Note: the PDK is modified. The flow below ran on IHP SG13G2 with a modified .lib file, in which the cells' delays, pin capacitances and power were randomly rescaled. The results are therefore not those of the original IHP SG13G2. The other PDK files (.lef, .gds, wire RC) are unchanged.

<file path="src/rtl/cpu_pkg.sv">
// Shared CPU types: branch condition encodings, branch sequencer states and
// the default program counter width.
package cpu_pkg;

  localparam int PC_W_DEF = 16;

  typedef enum logic [2:0] {
    BPL = 3'b000,
    BMI = 3'b001,
    BVC = 3'b010,
    BVS = 3'b011,
    BCC = 3'b100,
    BCS = 3'b101,
    BNE = 3'b110,
    BEQ = 3'b111
  } branch_cond_e;

  typedef enum logic [2:0] {
    IDLE     = 3'd0,
    EVAL     = 3'd1,
    ADD_LOW  = 3'd2,
    FIX_HIGH = 3'd3,
    DONE     = 3'd4
  } branch_state_e;

endpackage

</file>
<file path="src/rtl/branch_unit_if.sv">
// Request/response bundle between the control sequencer and the branch unit.
interface branch_unit_if
  import cpu_pkg::*;
#(
  parameter int PC_W = PC_W_DEF
);
  logic            start;
  logic [2:0]      cond_sel;
  logic [7:0]      offset;
  logic [PC_W-1:0] pc_in;
  logic            flag_carry;
  logic            flag_zero;
  logic            flag_negative;
  logic            flag_overflow;
  logic            busy;
  logic            done;
  logic            taken;
  logic            pc_load;
  logic [PC_W-1:0] pc_out;

  modport master (
    output start, cond_sel, offset, pc_in,
    output flag_carry, flag_zero, flag_negative, flag_overflow,
    input  busy, done, taken, pc_load, pc_out
  );

  modport slave (
    input  start, cond_sel, offset, pc_in,
    input  flag_carry, flag_zero, flag_negative, flag_overflow,
    output busy, done, taken, pc_load, pc_out
  );
endinterface

</file>
<file path="src/rtl/branch_cond_eval.sv">
// Pure combinational 6502 branch condition: opcode bits [7:5] pick a flag,
// bit 5 selects whether the branch fires on the flag being set or clear.
module branch_cond_eval (
  input  logic [2:0] cond_sel,
  input  logic       flag_carry,
  input  logic       flag_zero,
  input  logic       flag_negative,
  input  logic       flag_overflow,
  output logic       taken
);
  logic flag_sel;

  always_comb begin
    case (cond_sel[2:1])
      2'b00:   flag_sel = flag_negative;
      2'b01:   flag_sel = flag_overflow;
      2'b10:   flag_sel = flag_carry;
      default: flag_sel = flag_zero;
    endcase
  end

  assign taken = ~(flag_sel ^ cond_sel[0]);
endmodule

</file>
<file path="src/rtl/branch_unit.sv">
// 6502 relative branch sequencer: snapshots the request, evaluates the
// condition, adds the offset low byte first and fixes the high byte on a page cross.
module branch_unit
  import cpu_pkg::*;
#(
  parameter int PC_W         = PC_W_DEF,
  parameter bit PAGE_PENALTY = 1'b1
) (
  input  logic         clk,
  input  logic         reset,
  branch_unit_if.slave bus
);
  localparam int              HI_W   = PC_W - 8;
  localparam logic [HI_W-1:0] HI_ONE = HI_W'(1);

  branch_state_e   state_q, state_d;
  logic [2:0]      cond_q, cond_d;
  logic [7:0]      off_q, off_d;
  logic [PC_W-1:0] pc_q, pc_d;
  logic [3:0]      flags_q, flags_d;  // {N, V, C, Z}
  logic            busy_q, busy_d;
  logic            done_q, done_d;
  logic            taken_q, taken_d;
  logic            pc_load_q, pc_load_d;
  logic [PC_W-1:0] pc_out_q, pc_out_d;

  logic            cond_true;
  logic [8:0]      sum9;
  logic            page_cross;
  logic [HI_W-1:0] hi_fixed;

  branch_cond_eval u_cond (
    .cond_sel      (cond_q),
    .flag_carry    (flags_q[1]),
    .flag_zero     (flags_q[0]),
    .flag_negative (flags_q[3]),
    .flag_overflow (flags_q[2]),
    .taken         (cond_true)
  );

  // The carry out of the low-byte add crosses a page only when it disagrees
  // with the sign of the displacement.
  assign sum9       = {1'b0, pc_q[7:0]} + {1'b0, off_q};
  assign page_cross = off_q[7] ^ sum9[8];
  assign hi_fixed   = off_q[7] ? pc_q[PC_W-1:8] - HI_ONE : pc_q[PC_W-1:8] + HI_ONE;

  always_comb begin
    state_d  = state_q;
    cond_d   = cond_q;
    off_d    = off_q;
    pc_d     = pc_q;
    flags_d  = flags_q;
    taken_d  = taken_q;
    pc_out_d = pc_out_q;

    case (state_q)
      IDLE: begin
        if (bus.start) begin
          cond_d  = bus.cond_sel;
          off_d   = bus.offset;
          pc_d    = bus.pc_in;
          flags_d = {bus.flag_negative, bus.flag_overflow, bus.flag_carry, bus.flag_zero};
          state_d = EVAL;
        end
      end
      EVAL: begin
        if (cond_true) begin
          taken_d = 1'b1;
          state_d = ADD_LOW;
        end else begin
          taken_d  = 1'b0;
          pc_out_d = pc_q;
          state_d  = DONE;
        end
      end
      ADD_LOW: begin
        pc_out_d = {pc_q[PC_W-1:8], sum9[7:0]};
        state_d  = DONE;
        if (page_cross) begin
          if (PAGE_PENALTY) state_d = FIX_HIGH;
          else              pc_out_d[PC_W-1:8] = hi_fixed;
        end
      end
      FIX_HIGH: begin
        pc_out_d[PC_W-1:8] = hi_fixed;
        state_d            = DONE;
      end
      DONE:    state_d = IDLE;
      default: state_d = IDLE;
    endcase

    // Status outputs are registered views of the state being entered.
    busy_d    = (state_d != IDLE);
    done_d    = (state_d == DONE);
    pc_load_d = done_d & taken_d;
  end

  always_ff @(posedge clk or posedge reset) begin
    if (reset) begin
      state_q   <= IDLE;
      cond_q    <= '0;
      off_q     <= '0;
      pc_q      <= '0;
      flags_q   <= '0;
      busy_q    <= 1'b0;
      done_q    <= 1'b0;
      taken_q   <= 1'b0;
      pc_load_q <= 1'b0;
      pc_out_q  <= '0;
    end else begin
      state_q   <= state_d;
      cond_q    <= cond_d;
      off_q     <= off_d;
      pc_q      <= pc_d;
      flags_q   <= flags_d;
      busy_q    <= busy_d;
      done_q    <= done_d;
      taken_q   <= taken_d;
      pc_load_q <= pc_load_d;
      pc_out_q  <= pc_out_d;
    end
  end

  assign bus.busy    = busy_q;
  assign bus.done    = done_q;
  assign bus.taken   = taken_q;
  assign bus.pc_load = pc_load_q;
  assign bus.pc_out  = pc_out_q;
endmodule

</file>
<file path="src/flat_wrapper.sv">
// flat-port wrapper written by rule: the top's interface ports become plain ports
module branch_unit_flat import cpu_pkg::*;
#(
  parameter int PC_W         = PC_W_DEF,
  parameter bit PAGE_PENALTY = 1'b1
)
  (clk, reset, bus_start, bus_cond_sel, bus_offset, bus_pc_in, bus_flag_carry, bus_flag_zero, bus_flag_negative, bus_flag_overflow, bus_busy, bus_done, bus_taken, bus_pc_load, bus_pc_out);
  branch_unit_if #(.PC_W(PC_W)) bus_i ();
  input  logic clk;
  input  logic reset;
  input wire logic [$bits(bus_i.start)-1:0] bus_start;
  input wire logic [$bits(bus_i.cond_sel)-1:0] bus_cond_sel;
  input wire logic [$bits(bus_i.offset)-1:0] bus_offset;
  input wire logic [$bits(bus_i.pc_in)-1:0] bus_pc_in;
  input wire logic [$bits(bus_i.flag_carry)-1:0] bus_flag_carry;
  input wire logic [$bits(bus_i.flag_zero)-1:0] bus_flag_zero;
  input wire logic [$bits(bus_i.flag_negative)-1:0] bus_flag_negative;
  input wire logic [$bits(bus_i.flag_overflow)-1:0] bus_flag_overflow;
  output wire logic [$bits(bus_i.busy)-1:0] bus_busy;
  output wire logic [$bits(bus_i.done)-1:0] bus_done;
  output wire logic [$bits(bus_i.taken)-1:0] bus_taken;
  output wire logic [$bits(bus_i.pc_load)-1:0] bus_pc_load;
  output wire logic [$bits(bus_i.pc_out)-1:0] bus_pc_out;
  assign bus_i.start = bus_start;
  assign bus_i.cond_sel = bus_cond_sel;
  assign bus_i.offset = bus_offset;
  assign bus_i.pc_in = bus_pc_in;
  assign bus_i.flag_carry = bus_flag_carry;
  assign bus_i.flag_zero = bus_flag_zero;
  assign bus_i.flag_negative = bus_flag_negative;
  assign bus_i.flag_overflow = bus_flag_overflow;
  assign bus_busy = bus_i.busy;
  assign bus_done = bus_i.done;
  assign bus_taken = bus_i.taken;
  assign bus_pc_load = bus_i.pc_load;
  assign bus_pc_out = bus_i.pc_out;
  branch_unit #(.PC_W(PC_W), .PAGE_PENALTY(PAGE_PENALTY)) u_core (.clk(clk), .reset(reset), .bus(bus_i));
endmodule
</file>
<file path="config.mk">
export PLATFORM = ihp-sg13g2
export DESIGN_NAME = branch_unit_flat
export DESIGN_NICKNAME = d
export VERILOG_FILES = /design/src/rtl/cpu_pkg.sv /design/src/rtl/branch_unit_if.sv /design/src/rtl/branch_cond_eval.sv /design/src/rtl/branch_unit.sv /design/src/flat_wrapper.sv
export SDC_FILE = /design/constraint.sdc
export NUM_CORES = 1
export LEC_CHECK = 0
export ABC_AREA = 1
export BUFFER_PORTS_ARGS = -buffer_cell sg13g2_buf_4
export CAP_MARGIN = 20
export CORE_MARGIN = 25
export CORE_UTILIZATION = 35
export CTS_CLUSTER_DIAMETER = 40
export DETAILED_ROUTE_END_ITERATION = 8
export LIB_FILES = /design/modified/sg13g2_stdcell_typ_1p20V_25C.lib
export SLEW_MARGIN = 5
export SYNTH_ARGS = -nofsm -noshare
export SYNTH_HDL_FRONTEND = slang
export SYNTH_SLANG_ARGS = --single-unit
</file>
<file path="constraint.sdc">
create_clock -name clk -period 1.75 [get_ports clk]
set_input_delay 0.0875 -clock clk [delete_from_list [all_inputs] [get_ports clk]]
set_output_delay 0.0875 -clock clk [all_outputs]
set_load 0.005 [all_outputs]
</file>
<file path="ihp-sg13g2_excerpts/config.mk">
# From ihp-sg13g2/config.mk (excerpt)
# The design's config.mk overrides what is set with ?=.
export DONT_USE_CELLS += \
sg13g2_lgcp_1 \
sg13g2_sighold \
sg13g2_slgcp_1 \
sg13g2_dfrbp_2
export IO_PLACER_V ?= Metal2
export IO_PLACER_H ?= Metal3
export CORE_MARGIN ?= 17.5
export PLACE_DENSITY ?= 0.65
export MIN_ROUTING_LAYER    ?= Metal2
export MAX_ROUTING_LAYER    ?= Metal5
</file>
<file path="ihp-sg13g2_excerpts/tech.lef">
# From ihp-sg13g2/lef/sg13g2_tech.lef (excerpt)
LAYER Metal1
  TYPE ROUTING ;
  DIRECTION HORIZONTAL ;
  PITCH 0.42 ;
  WIDTH 0.16 ;
END Metal1
LAYER Metal2
  TYPE ROUTING ;
  DIRECTION VERTICAL ;
  PITCH 0.48 ;
  WIDTH 0.20 ;
END Metal2
LAYER Metal3
  TYPE ROUTING ;
  DIRECTION HORIZONTAL ;
  PITCH 0.42 ;
  WIDTH 0.20 ;
END Metal3
LAYER Metal4
  TYPE ROUTING ;
  DIRECTION VERTICAL ;
  PITCH 0.48 ;
  WIDTH 0.20 ;
END Metal4
LAYER Metal5
  TYPE ROUTING ;
  DIRECTION HORIZONTAL ;
  PITCH 0.42 ;
  WIDTH 0.20 ;
END Metal5
# From ihp-sg13g2/lef/sg13g2_stdcell.lef (excerpt)
SITE CoreSite
  CLASS CORE ;
  SIZE 0.48 BY 3.78 ;
END CoreSite
</file>
<file path="ihp-sg13g2_excerpts/setRC.tcl">
# From ihp-sg13g2/setRC.tcl (excerpt)
# kohm/um and pF/um, for estimates until the routed wires are extracted.
set_layer_rc -layer Metal2 -resistance 2.53519E-03 -capacitance 1.69121E-04
set_layer_rc -layer Metal3 -resistance 1.54329E-03 -capacitance 1.82832E-04
set_layer_rc -layer Metal4 -resistance 6.31424E-04 -capacitance 1.66454E-04
set_layer_rc -layer Metal5 -resistance 6.84051E-04 -capacitance 8.57431E-05
set_wire_rc -signal -resistance 2.07259E-03 -capacitance 1.73072E-04
set_wire_rc -clock -resistance 2.48603E-03 -capacitance 1.44812E-04
</file>
<file path="ihp-sg13g2_excerpts/modified/cells.lib">
/* modified .lib (not the original values) */
/* An excerpt, not the whole library; the values are the modified ones that the flow read. It holds,
   for a selection of cell families, the type with the most instances after synthesis. It also
   covers part of the worst setup path after synthesis. Some of that path's arcs have their delay
   table, with only the index points near the path's slews and loads. Of an arc's conditions, only
   those that set its delay on the path are kept. The other tables are samples, cut to their first
   index points. Everything else is left out. */
/* /design/modified/sg13g2_stdcell_typ_1p20V_25C.lib (modified) */
library (sg13g2_stdcell_typ_1p20V_25C) {
  delay_model : table_lookup;
  capacitive_load_unit (1,pf);
  leakage_power_unit : "1pW";
  time_unit : "1ns";
  voltage_unit : "1V";
  nom_voltage : 1.2;
  power_lut_template (POWER_7x7ds1) {
    variable_1 : input_transition_time;
    variable_2 : total_output_net_capacitance;
  }
  lu_table_template (TIMING_DELAY_7x7ds1) {
    variable_1 : input_net_transition;
    variable_2 : total_output_net_capacitance;
  }
  power_lut_template (passive_POWER_7x1ds1) {
    variable_1 : input_transition_time;
  }
  cell (sg13g2_a21o_1) {
    area : 12.7008;
    cell_leakage_power : 137.718;
    pin (X) {
      direction : "output";
      function : "((A1*A2)+B1)";
    }
    pin (A1) {
      direction : "input";
      capacitance : 0.0025817;
      rise_capacitance : 0.00257448;
      fall_capacitance : 0.00258893;
    }
    pin (A2) {
      direction : "input";
      capacitance : 0.00266697;
      rise_capacitance : 0.00270882;
      fall_capacitance : 0.00262512;
    }
    pin (B1) {
      direction : "input";
      capacitance : 0.00250005;
      rise_capacitance : 0.00256116;
      fall_capacitance : 0.00243894;
    }
  }
  cell (sg13g2_a21oi_2) {
    area : 14.5152;
    pin (Y) {
      direction : "output";
      function : "!((A1*A2)+B1)";
      timing () {
        related_pin : "A1";
        timing_sense : negative_unate;
        timing_type : combinational;
        cell_rise (TIMING_DELAY_7x7ds1) {
          index_1 ("0.0186, 0.0966");
          index_2 ("0.001, 0.0468, 0.078");
          values ( \
            "0.0567766, 0.237432, 0.357773", \
            "0.0895062, 0.280488, 0.401441" \
          );
        }
      }
    }
    pin (A1) {
      direction : "input";
      capacitance : 0.00552239;
      rise_capacitance : 0.0054702;
      fall_capacitance : 0.00557456;
    }
    pin (A2) {
      direction : "input";
      capacitance : 0.00577627;
      rise_capacitance : 0.00586279;
      fall_capacitance : 0.00568974;
    }
    pin (B1) {
      direction : "input";
      capacitance : 0.0053581;
      rise_capacitance : 0.00549257;
      fall_capacitance : 0.00522363;
    }
  }
  cell (sg13g2_buf_1) {
    area : 7.2576;
    cell_leakage_power : 101.492;
    pin (X) {
      direction : "output";
      function : "A";
      timing () {
        related_pin : "A";
        timing_sense : positive_unate;
        timing_type : combinational;
        cell_rise (TIMING_DELAY_7x7ds1) {
          index_1 ("0.0186, 0.0966, 0.174");
          index_2 ("0.001, 0.0234");
          values ( \
            "0.0477129, 0.110702", \
            "0.0796553, 0.143259", \
            "0.0996365, 0.163948" \
          );
        }
      }
    }
    pin (A) {
      direction : "input";
      capacitance : 0.00217285;
      rise_capacitance : 0.00220102;
      fall_capacitance : 0.00214469;
    }
  }
  cell (sg13g2_dfrbpq_1) {
    area : 48.9888;
    cell_leakage_power : 576.883;
    pin (Q) {
      direction : "output";
      function : "IQ";
      timing () {
        related_pin : "CLK";
        timing_sense : non_unate;
        timing_type : rising_edge;
        cell_rise (TIMING_DELAY_7x7ds1) {
          index_1 ("0.0186, 0.0966, 0.174");
          index_2 ("0.001, 0.0234");
          values ( \
            "0.146933, 0.208263", \
            "0.18225, 0.24412", \
            "0.206379, 0.268135" \
          );
        }
      }
    }
    pin (CLK) {
      direction : "input";
      capacitance : 0.0034898;
      rise_capacitance : 0.00374138;
      fall_capacitance : 0.00319628;
      internal_power () {
        rise_power (passive_POWER_7x1ds1) {
          index_1 ("0.0186, 0.0966");
          values ( \
            "0.0122619, 0.0118332" \
          );
        }
      }
    }
    pin (D) {
      direction : "input";
      capacitance : 0.00178872;
      rise_capacitance : 0.00177601;
      fall_capacitance : 0.00180145;
    }
    pin (RESET_B) {
      direction : "input";
      capacitance : 0.00640919;
      rise_capacitance : 0.0064217;
      fall_capacitance : 0.00639876;
    }
    ff (IQ,IQN) {
      clear : "RESET_B'";
      clocked_on : "CLK";
      next_state : "D";
    }
  }
  cell (sg13g2_inv_1) {
    area : 5.4432;
    cell_leakage_power : 49.7725;
    pin (Y) {
      direction : "output";
      function : "!(A)";
    }
    pin (A) {
      direction : "input";
      capacitance : 0.00369901;
      rise_capacitance : 0.00376577;
      fall_capacitance : 0.00363227;
    }
  }
  cell (sg13g2_inv_2) {
    area : 7.2576;
    pin (Y) {
      direction : "output";
      function : "!(A)";
      timing () {
        related_pin : "A";
        timing_sense : negative_unate;
        timing_type : combinational;
        cell_fall (TIMING_DELAY_7x7ds1) {
          index_1 ("0.174, 0.3294");
          index_2 ("0.001, 0.0468");
          values ( \
            "0.0365179, 0.128512", \
            "0.0458429, 0.171595" \
          );
        }
      }
    }
    pin (A) {
      direction : "input";
      capacitance : 0.0073206;
      rise_capacitance : 0.00745156;
      fall_capacitance : 0.00718962;
    }
  }
  cell (sg13g2_mux2_1) {
    area : 18.144;
    cell_leakage_power : 211.852;
    pin (X) {
      direction : "output";
      function : "(!S*A0)+(S*A1)";
      timing () {
        related_pin : "A0";
        timing_sense : positive_unate;
        timing_type : combinational;
        cell_rise (TIMING_DELAY_7x7ds1) {
          index_1 ("0.0186, 0.0966");
          index_2 ("0.001, 0.0234");
          values ( \
            "0.0692086, 0.131073", \
            "0.100319, 0.162475" \
          );
        }
      }
      internal_power () {
        related_pin : "S";
        rise_power (POWER_7x7ds1) {
          index_1 ("0.0186, 0.0966");
          index_2 ("0.001, 0.0234, 0.039");
          values ( \
            "0.00707988, 0.00737675, 0.0073982", \
            "0.00700864, 0.00729045, 0.007336" \
          );
        }
      }
    }
    pin (A0) {
      direction : "input";
      capacitance : 0.00261372;
      rise_capacitance : 0.00265363;
      fall_capacitance : 0.0025738;
    }
    pin (A1) {
      direction : "input";
      capacitance : 0.00271153;
      rise_capacitance : 0.00275129;
      fall_capacitance : 0.00267178;
    }
    pin (S) {
      direction : "input";
      capacitance : 0.00474729;
      rise_capacitance : 0.00479079;
      fall_capacitance : 0.00470379;
    }
  }
  cell (sg13g2_nand2_1) {
    area : 7.2576;
    cell_leakage_power : 111.306;
    pin (Y) {
      direction : "output";
      function : "!(A*B)";
      internal_power () {
        related_pin : "B";
        rise_power (POWER_7x7ds1) {
          index_1 ("0.0186, 0.0966");
          index_2 ("0.001, 0.0234, 0.039");
          values ( \
            "0.00170715, 0.00183627, 0.00181467", \
            "0.00157364, 0.00171714, 0.00172169" \
          );
        }
      }
    }
    pin (A) {
      direction : "input";
      capacitance : 0.0031168;
      rise_capacitance : 0.00316185;
      fall_capacitance : 0.00307176;
    }
    pin (B) {
      direction : "input";
      capacitance : 0.00321637;
      rise_capacitance : 0.00334371;
      fall_capacitance : 0.00308902;
    }
  }
  cell (sg13g2_nand2b_1) {
    area : 9.072;
    pin (Y) {
      direction : "output";
      function : "!(!A_N*B)";
      timing () {
        related_pin : "B";
        timing_sense : negative_unate;
        timing_type : combinational;
        cell_rise (TIMING_DELAY_7x7ds1) {
          index_1 ("0.0186, 0.0966");
          index_2 ("0.001, 0.0234");
          values ( \
            "0.025372, 0.0877726", \
            "0.050769, 0.129813" \
          );
        }
      }
    }
    pin (A_N) {
      direction : "input";
      capacitance : 0.00242155;
      rise_capacitance : 0.00245387;
      fall_capacitance : 0.00238924;
    }
    pin (B) {
      direction : "input";
      capacitance : 0.0032674;
      rise_capacitance : 0.00339521;
      fall_capacitance : 0.0031396;
    }
  }
  cell (sg13g2_nor2_1) {
    area : 7.2576;
    cell_leakage_power : 142.628;
    pin (Y) {
      direction : "output";
      function : "!(A+B)";
      timing () {
        related_pin : "A";
        timing_sense : negative_unate;
        timing_type : combinational;
        cell_rise (TIMING_DELAY_7x7ds1) {
          index_1 ("0.0186, 0.0966, 0.174");
          index_2 ("0.001, 0.0234");
          values ( \
            "0.0486596, 0.200584", \
            "0.0761083, 0.236686", \
            "0.0910229, 0.268187" \
          );
        }
      }
    }
    pin (A) {
      direction : "input";
      capacitance : 0.00301027;
      rise_capacitance : 0.00298206;
      fall_capacitance : 0.00303849;
    }
    pin (B) {
      direction : "input";
      capacitance : 0.00288987;
      rise_capacitance : 0.00296284;
      fall_capacitance : 0.00281689;
    }
  }
  cell (sg13g2_o21ai_1) {
    area : 9.072;
    cell_leakage_power : 169.698;
    pin (Y) {
      direction : "output";
      function : "!((A1+A2)*B1)";
      timing () {
        related_pin : "B1";
        timing_sense : negative_unate;
        timing_type : combinational;
        when : "(!A1 * A2)";
        cell_rise (TIMING_DELAY_7x7ds1) {
          index_1 ("0.0186, 0.0966");
          index_2 ("0.001, 0.0234");
          values ( \
            "0.0288324, 0.114249", \
            "0.0549912, 0.161982" \
          );
        }
      }
    }
    pin (A1) {
      direction : "input";
      capacitance : 0.0034727;
      rise_capacitance : 0.00356811;
      fall_capacitance : 0.00337729;
    }
    pin (A2) {
      direction : "input";
      capacitance : 0.00344082;
      rise_capacitance : 0.00363337;
      fall_capacitance : 0.00324827;
    }
    pin (B1) {
      direction : "input";
      capacitance : 0.00330592;
      rise_capacitance : 0.00339861;
      fall_capacitance : 0.00321323;
    }
  }
  cell (sg13g2_xor2_1) {
    area : 14.5152;
    cell_leakage_power : 310.493;
    pin (X) {
      direction : "output";
      function : "(A^B)";
      timing () {
        related_pin : "A";
        timing_sense : positive_unate;
        timing_type : combinational;
        when : "!B";
        cell_rise (TIMING_DELAY_7x7ds1) {
          index_1 ("0.0186, 0.0966, 0.174");
          index_2 ("0.001, 0.0234, 0.039");
          values ( \
            "0.0797373, 0.22826, 0.328661", \
            "0.120659, 0.26843, 0.369079", \
            "0.148309, 0.295379, 0.39583" \
          );
        }
      }
    }
    pin (A) {
      direction : "input";
      capacitance : 0.00792847;
      rise_capacitance : 0.00802284;
      fall_capacitance : 0.00783409;
    }
    pin (B) {
      direction : "input";
      capacitance : 0.00708714;
      rise_capacitance : 0.00719914;
      fall_capacitance : 0.00697514;
    }
  }
}
</file>
Results with the modified .lib:
Use of the excerpt's cells after synthesis
{"cell": "dfrbpq_1", "n": 53, "total_area_um2": 2596.4}
{"cell": "nand2_1", "n": 38, "total_area_um2": 275.8}
{"cell": "mux2_1", "n": 36, "total_area_um2": 653.2}
{"cell": "o21ai_1", "n": 30, "total_area_um2": 272.2}
{"cell": "inv_1", "n": 21, "total_area_um2": 114.3}
{"cell": "xor2_1", "n": 15, "total_area_um2": 217.7}
{"cell": "nor2_1", "n": 6, "total_area_um2": 43.5}
{"cell": "a21o_1", "n": 5, "total_area_um2": 63.5}
{"cell": "nand2b_1", "n": 5, "total_area_um2": 45.4}
{"cell": "buf_1", "n": 5, "total_area_um2": 36.3}
{"cell": "inv_2", "n": 2, "total_area_um2": 14.5}
{"cell": "a21oi_2", "n": 1, "total_area_um2": 14.5}
{"cell": "types not in the excerpt (14)", "n": 47, "total_area_um2": 533.4}
{"cell": "all cells", "n": 264, "total_area_um2": 4880.7}

Worst setup path after synthesis, arc by arc
Ideal clock, no wire load.
{"block": "synth_launch", "path_type": "register to register", "launch_clock_arrival_ns": 0.0000}
{"cell": "dfrbpq_1", "arc": "CLK->Q", "edge_in_out": "rise->rise", "input_slew_ns": 0.0000, "fanout": 5, "load_pF": 0.0216, "cell_delay_ns": 0.1949}
{"cell": "xor2_1", "arc": "A->X", "edge_in_out": "rise->rise", "input_slew_ns": 0.0906, "fanout": 2, "load_pF": 0.0102, "cell_delay_ns": 0.1783}
{"cell": "nand2_1", "arc": "A->Y", "edge_in_out": "rise->fall", "input_slew_ns": 0.1277, "fanout": 1, "load_pF": 0.0032, "cell_delay_ns": 0.0680}
{"cell": "o21ai_1", "arc": "B1->Y", "edge_in_out": "fall->rise", "input_slew_ns": 0.0490, "fanout": 3, "load_pF": 0.0176, "cell_delay_ns": 0.1088}
{"cell": "inv_2", "arc": "A->Y", "edge_in_out": "rise->fall", "input_slew_ns": 0.2283, "fanout": 1, "load_pF": 0.0056, "cell_delay_ns": 0.0502}
{"cell": "a21oi_2", "arc": "A1->Y", "edge_in_out": "fall->rise", "input_slew_ns": 0.0382, "fanout": 2, "load_pF": 0.0102, "cell_delay_ns": 0.1018}
{"cell": "nand3_1", "arc": "A->Y", "edge_in_out": "rise->fall", "input_slew_ns": 0.0975, "fanout": 1, "load_pF": 0.0031, "cell_delay_ns": 0.0808}
{"cell": "nand3_1", "arc": "A->Y", "edge_in_out": "fall->rise", "input_slew_ns": 0.0662, "fanout": 3, "load_pF": 0.0142, "cell_delay_ns": 0.0821}
{"cell": "nand2b_1", "arc": "B->Y", "edge_in_out": "rise->fall", "input_slew_ns": 0.0796, "fanout": 1, "load_pF": 0.0032, "cell_delay_ns": 0.0644}
{"cell": "o21ai_1", "arc": "B1->Y", "edge_in_out": "fall->rise", "input_slew_ns": 0.0386, "fanout": 2, "load_pF": 0.0063, "cell_delay_ns": 0.0571}
{"cell": "nand2_1", "arc": "A->Y", "edge_in_out": "rise->fall", "input_slew_ns": 0.1242, "fanout": 1, "load_pF": 0.0031, "cell_delay_ns": 0.0670}
{"cell": "nand2b_1", "arc": "B->Y", "edge_in_out": "fall->rise", "input_slew_ns": 0.0481, "fanout": 1, "load_pF": 0.0032, "cell_delay_ns": 0.0416}
{"cell": "nand3_1", "arc": "A->Y", "edge_in_out": "rise->fall", "input_slew_ns": 0.0323, "fanout": 1, "load_pF": 0.0031, "cell_delay_ns": 0.0594}
{"cell": "nand2_1", "arc": "A->Y", "edge_in_out": "fall->rise", "input_slew_ns": 0.0512, "fanout": 1, "load_pF": 0.0018, "cell_delay_ns": 0.0330}
{"block": "synth_path_end", "arrival_ns": 1.1873, "required_time_ns": 1.6398, "slack_ns": 0.4525}

Results with the modified .lib:
==> results.md <==
* Synth area leaders: dfrbpq_1, mux2_1, nand2_1, o21ai_1, xor2_1
* Cts bufs inserted at 9
* WL Metal2 at 4.61 mm
* Total track usage at 4.19%
* Area of the core at 0.0133 mm²
* Clock net sink count at 53
* #FFs+latches synth at 53
* Maximum vdd drop at 0.00799 V
* Initial core utilization at 36.6%
* DR WL/cell at 24.8 µm
* Placed cells at 329
* Tightest Pin Transition at 0.338 ns
* Dominant synthesized flop cell: dfrbpq_1
* P per Cell Area at 959 mW/mm²
* Worst endpoint data arrival time at 1.63 ns
* Pins over their fanout limit at 0
* Latest clock arrival within the worst-skew pair at 0.23 ns
* Cell Area, Synth at 0.00488 mm²
* Max Freq at 664 MHz
* H-tree depth at 3
* CP Cell Sequence: buf_1, buf_1, xor2_1, nand3_1, nand3_1, nand2b_1, o21ai_1, nand2_1, nand2b_1, nand3_1, nand2_1
* Max Slew Vio Count at 0
* GP Congestion at 0.502
* CP Class: flip-flop to flip-flop
* Fraction of layout cells with a size suffix above 1 at 24.3%
* Fin nets at 374
* Metal4 Use GR at 0.0475%
* Rel. slew slack at 86.5%
* Vias at 1892
* Syn_nets at 298
* Largest net degree at the start of global routing at 9
* Global Route Metal3 Usage at 6.65%
* Hold Fails Final Rpt at 0
* Die width at 168 µm
* Final ANT Viol Nets at 0
* Clock group share of total power at 8.4%
* Number of distinct library cells after synthesis at 26
* Area grow syn2layout at 20.3%
* Most numerous cell in the Yosys netlist: dfrbpq_1
* Psw at 1.65 mW
* Combinational Power Share at 37.2%
* Clk_skew at 0.00364 ns
* Die ar. at 0.0283 mm²
* Most used cell, CP: nand3_1
* Worst hold margin at 0.0297 ns
* Vias in the first global route at 2089
* RSZ-0062 raised after global routing: false
* Total congestion overflow at 0
* Switch share at 29.3%
* Layout Cells excl Fill at 341
* Flop pwr share at 54.4%
* DRC at 0
* Setup TNS at 0 ns
* Worst Path Required at 1.87 ns
* Seq/Total Area, Yosys at 53.2%
* Leakage power at 526 nW
* Setup Viol. Count Final at 0
* Post-Synthesis Cells at 264
* Rows at 30
* Synth Warn # at 1
* Synth cell count leaders: dfrbpq_1, nand2_1, mux2_1, o21ai_1, inv_1
* Fin crit share at 86.1%
* Worst hold path type: input port to flip-flop
* Worst Path Buf+Inv at 2
* Global-route wire length before repair at 13.3 mm
* Pint at 3.98 mW
* Startpoint Class: flip-flop
* Min cycle time layout at 1.51 ns
* Delay of the slowest critical-path stage at 0.24 ns
* Post-CTS Setup Bufs at 0
* PortBufs at 53
* DR WL Metal4 at 111 µm
* Max-Cap Viols at 0
* Syn_area_per_cell at 18.5 µm²
* # resized after CTS at 0
* Antenna diode count at 0
* Hold_buf cts at 0
* CTS tree: built
* Tap cells at 0
* DR iter-0 viols at 67
* Slowest stage cell, crit path: dfrbpq_1
* Final WL at 8.47 mm
* Crit end category: flip-flop
* Status: completed
* DR vias/cell at 5.55
* Top-area cell type share of the netlist area at 53.2%
* Root buf cell: buf_4
* Number of fill cells at 793
* Grt Metal2 use at 10.5%
* Area leader, netlist: dfrbpq_1
* Worst path top cell family by delay: simple AND/OR/NAND/NOR gates
* DRT Pass-1 Iters at 4
* Initial antenna violation count at 0
* Wire length on Metal3 at 3.75 mm
* Clock slew seen by the registers of the worst setup and hold paths at 0.05 ns
* Die height at 168 µm
* Max Buffers Root-to-Sink at 2
* Most used routing layer: Metal2
* I/O Pins at 54
* Crit Path Max Fanout at 6
* Detailed placement HPWL at 6.85 mm
per-stage QoR:
step / util (%) / area [µm²] / power [mW] / worst slack [ns]
finish: 44.0 / 5870 / 5.63 / 0.243
global route: 44.0 / 5870 / 5.99 / 0.0803
CTS: 44.0 / 5870 / 5.69 / 0.262
detailed placement: 42.9 / 5720 / 5.21 / 0.292
global placement: 42.9 / 5720 / 5.16 / 0.306
floorplan: - / 4880 / 4.58 / 0.452
worst register-to-register path: stages, from the launching register on:
cell and delay (ns):
dfrbpq_1 0.24, buf_1 0.18, buf_1 0.16, xor2_1 0.21, nand3_1 0.11, nand3_1 0.09
nand2b_1 0.07, o21ai_1 0.07, nand2_1 0.09, nand2b_1 0.06, nand3_1 0.07, nand2_1 0.04
cells in the final DEF, fill, tap and decap left out, drive strengths merged:
cell type / n
xor2: 15
a22oi: 1
inv: 27
nand4: 1
nor2: 7
mux2: 36
xnor2: 8
nand3b: 2
nand2b: 6
nand3: 12
buf: 81
nor2b: 1
a21oi: 4
dfrbpq: 53
nor3: 1
nand2: 51
a21o: 5
o21ai: 30
final cells by class:
| type | instances | area (µm²) | share of cell area [%] |
|---|---|---|---|
| sequential | 53 | 2600 | 44.2 |
| timing repair buffer | 72 | 916 | 15.6 |
| clock inverter | 3 | 16.3 | 0.278 |
| inverter | 24 | 140 | 2.38 |
| multi-input combinational | 180 | 2070 | 35.3 |
| clock buffer | 9 | 131 | 2.23 |
layer usage:
metal	part of all wire (%)	vias to the layer above
Metal2	54	800
Metal1	-	1070
Metal3	44	22
Metal5	0	-
Metal4	1.3	0
registers in the layout (all words and copies together), names as in the netlist:
signal / flops
u_core.flags_q: 4
u_core.bus.pc_out: 16
u_core.pc_q: 16
u_core.bus.done: 1
u_core.bus.pc_load: 1
u_core.cond_q: 3
u_core.state_q: 2
u_core.bus.busy: 1
u_core.bus.taken: 1
u_core.off_q: 8
power groups by stage:
stage,registers (mW),clock network [mW],logic (mW)
after global placement,3.10,0,2.07
final,3.07,0.473,2.09
after CTS,3.08,0.496,2.12
after global routing,3.13,0.536,2.32
after detailed placement,3.11,0,2.11
after floorplan,3.02,0,1.56
logic make-up after synthesis:
logic type / after synthesis / synth area share, %
flip-flops: 53 / 53.2
AO/OA/AOI/OAI: 40 / 7.95
AND/OR/NAND/NOR: 81 / 14.2
multiplexers: 36 / 13.4
XOR/XNOR: 23 / 6.84
buffers and inverters: 31 / 4.39
path summary, 6_finish.rpt:
kind / start / to / slack, ns / depth (start not counted)
max: u_core.off_q[7] / u_core.bus.pc_out[15] / 0.24 / 11
min: bus_pc_in[11] / u_core.pc_q[11] / 0.03 / 2
max reg2reg: u_core.off_q[7] / u_core.bus.pc_out[15] / 0.24 / 11
min reg2reg: u_core.bus.pc_out[0] / u_core.bus.pc_out[0] / 0.29 / 2
max in group asynchronous: reset / u_core.bus.pc_out[8] / 1.06 / 4
min in group asynchronous: reset / u_core.bus.pc_load / 0.18 / 2
Power figures use the tool's default switching activity.
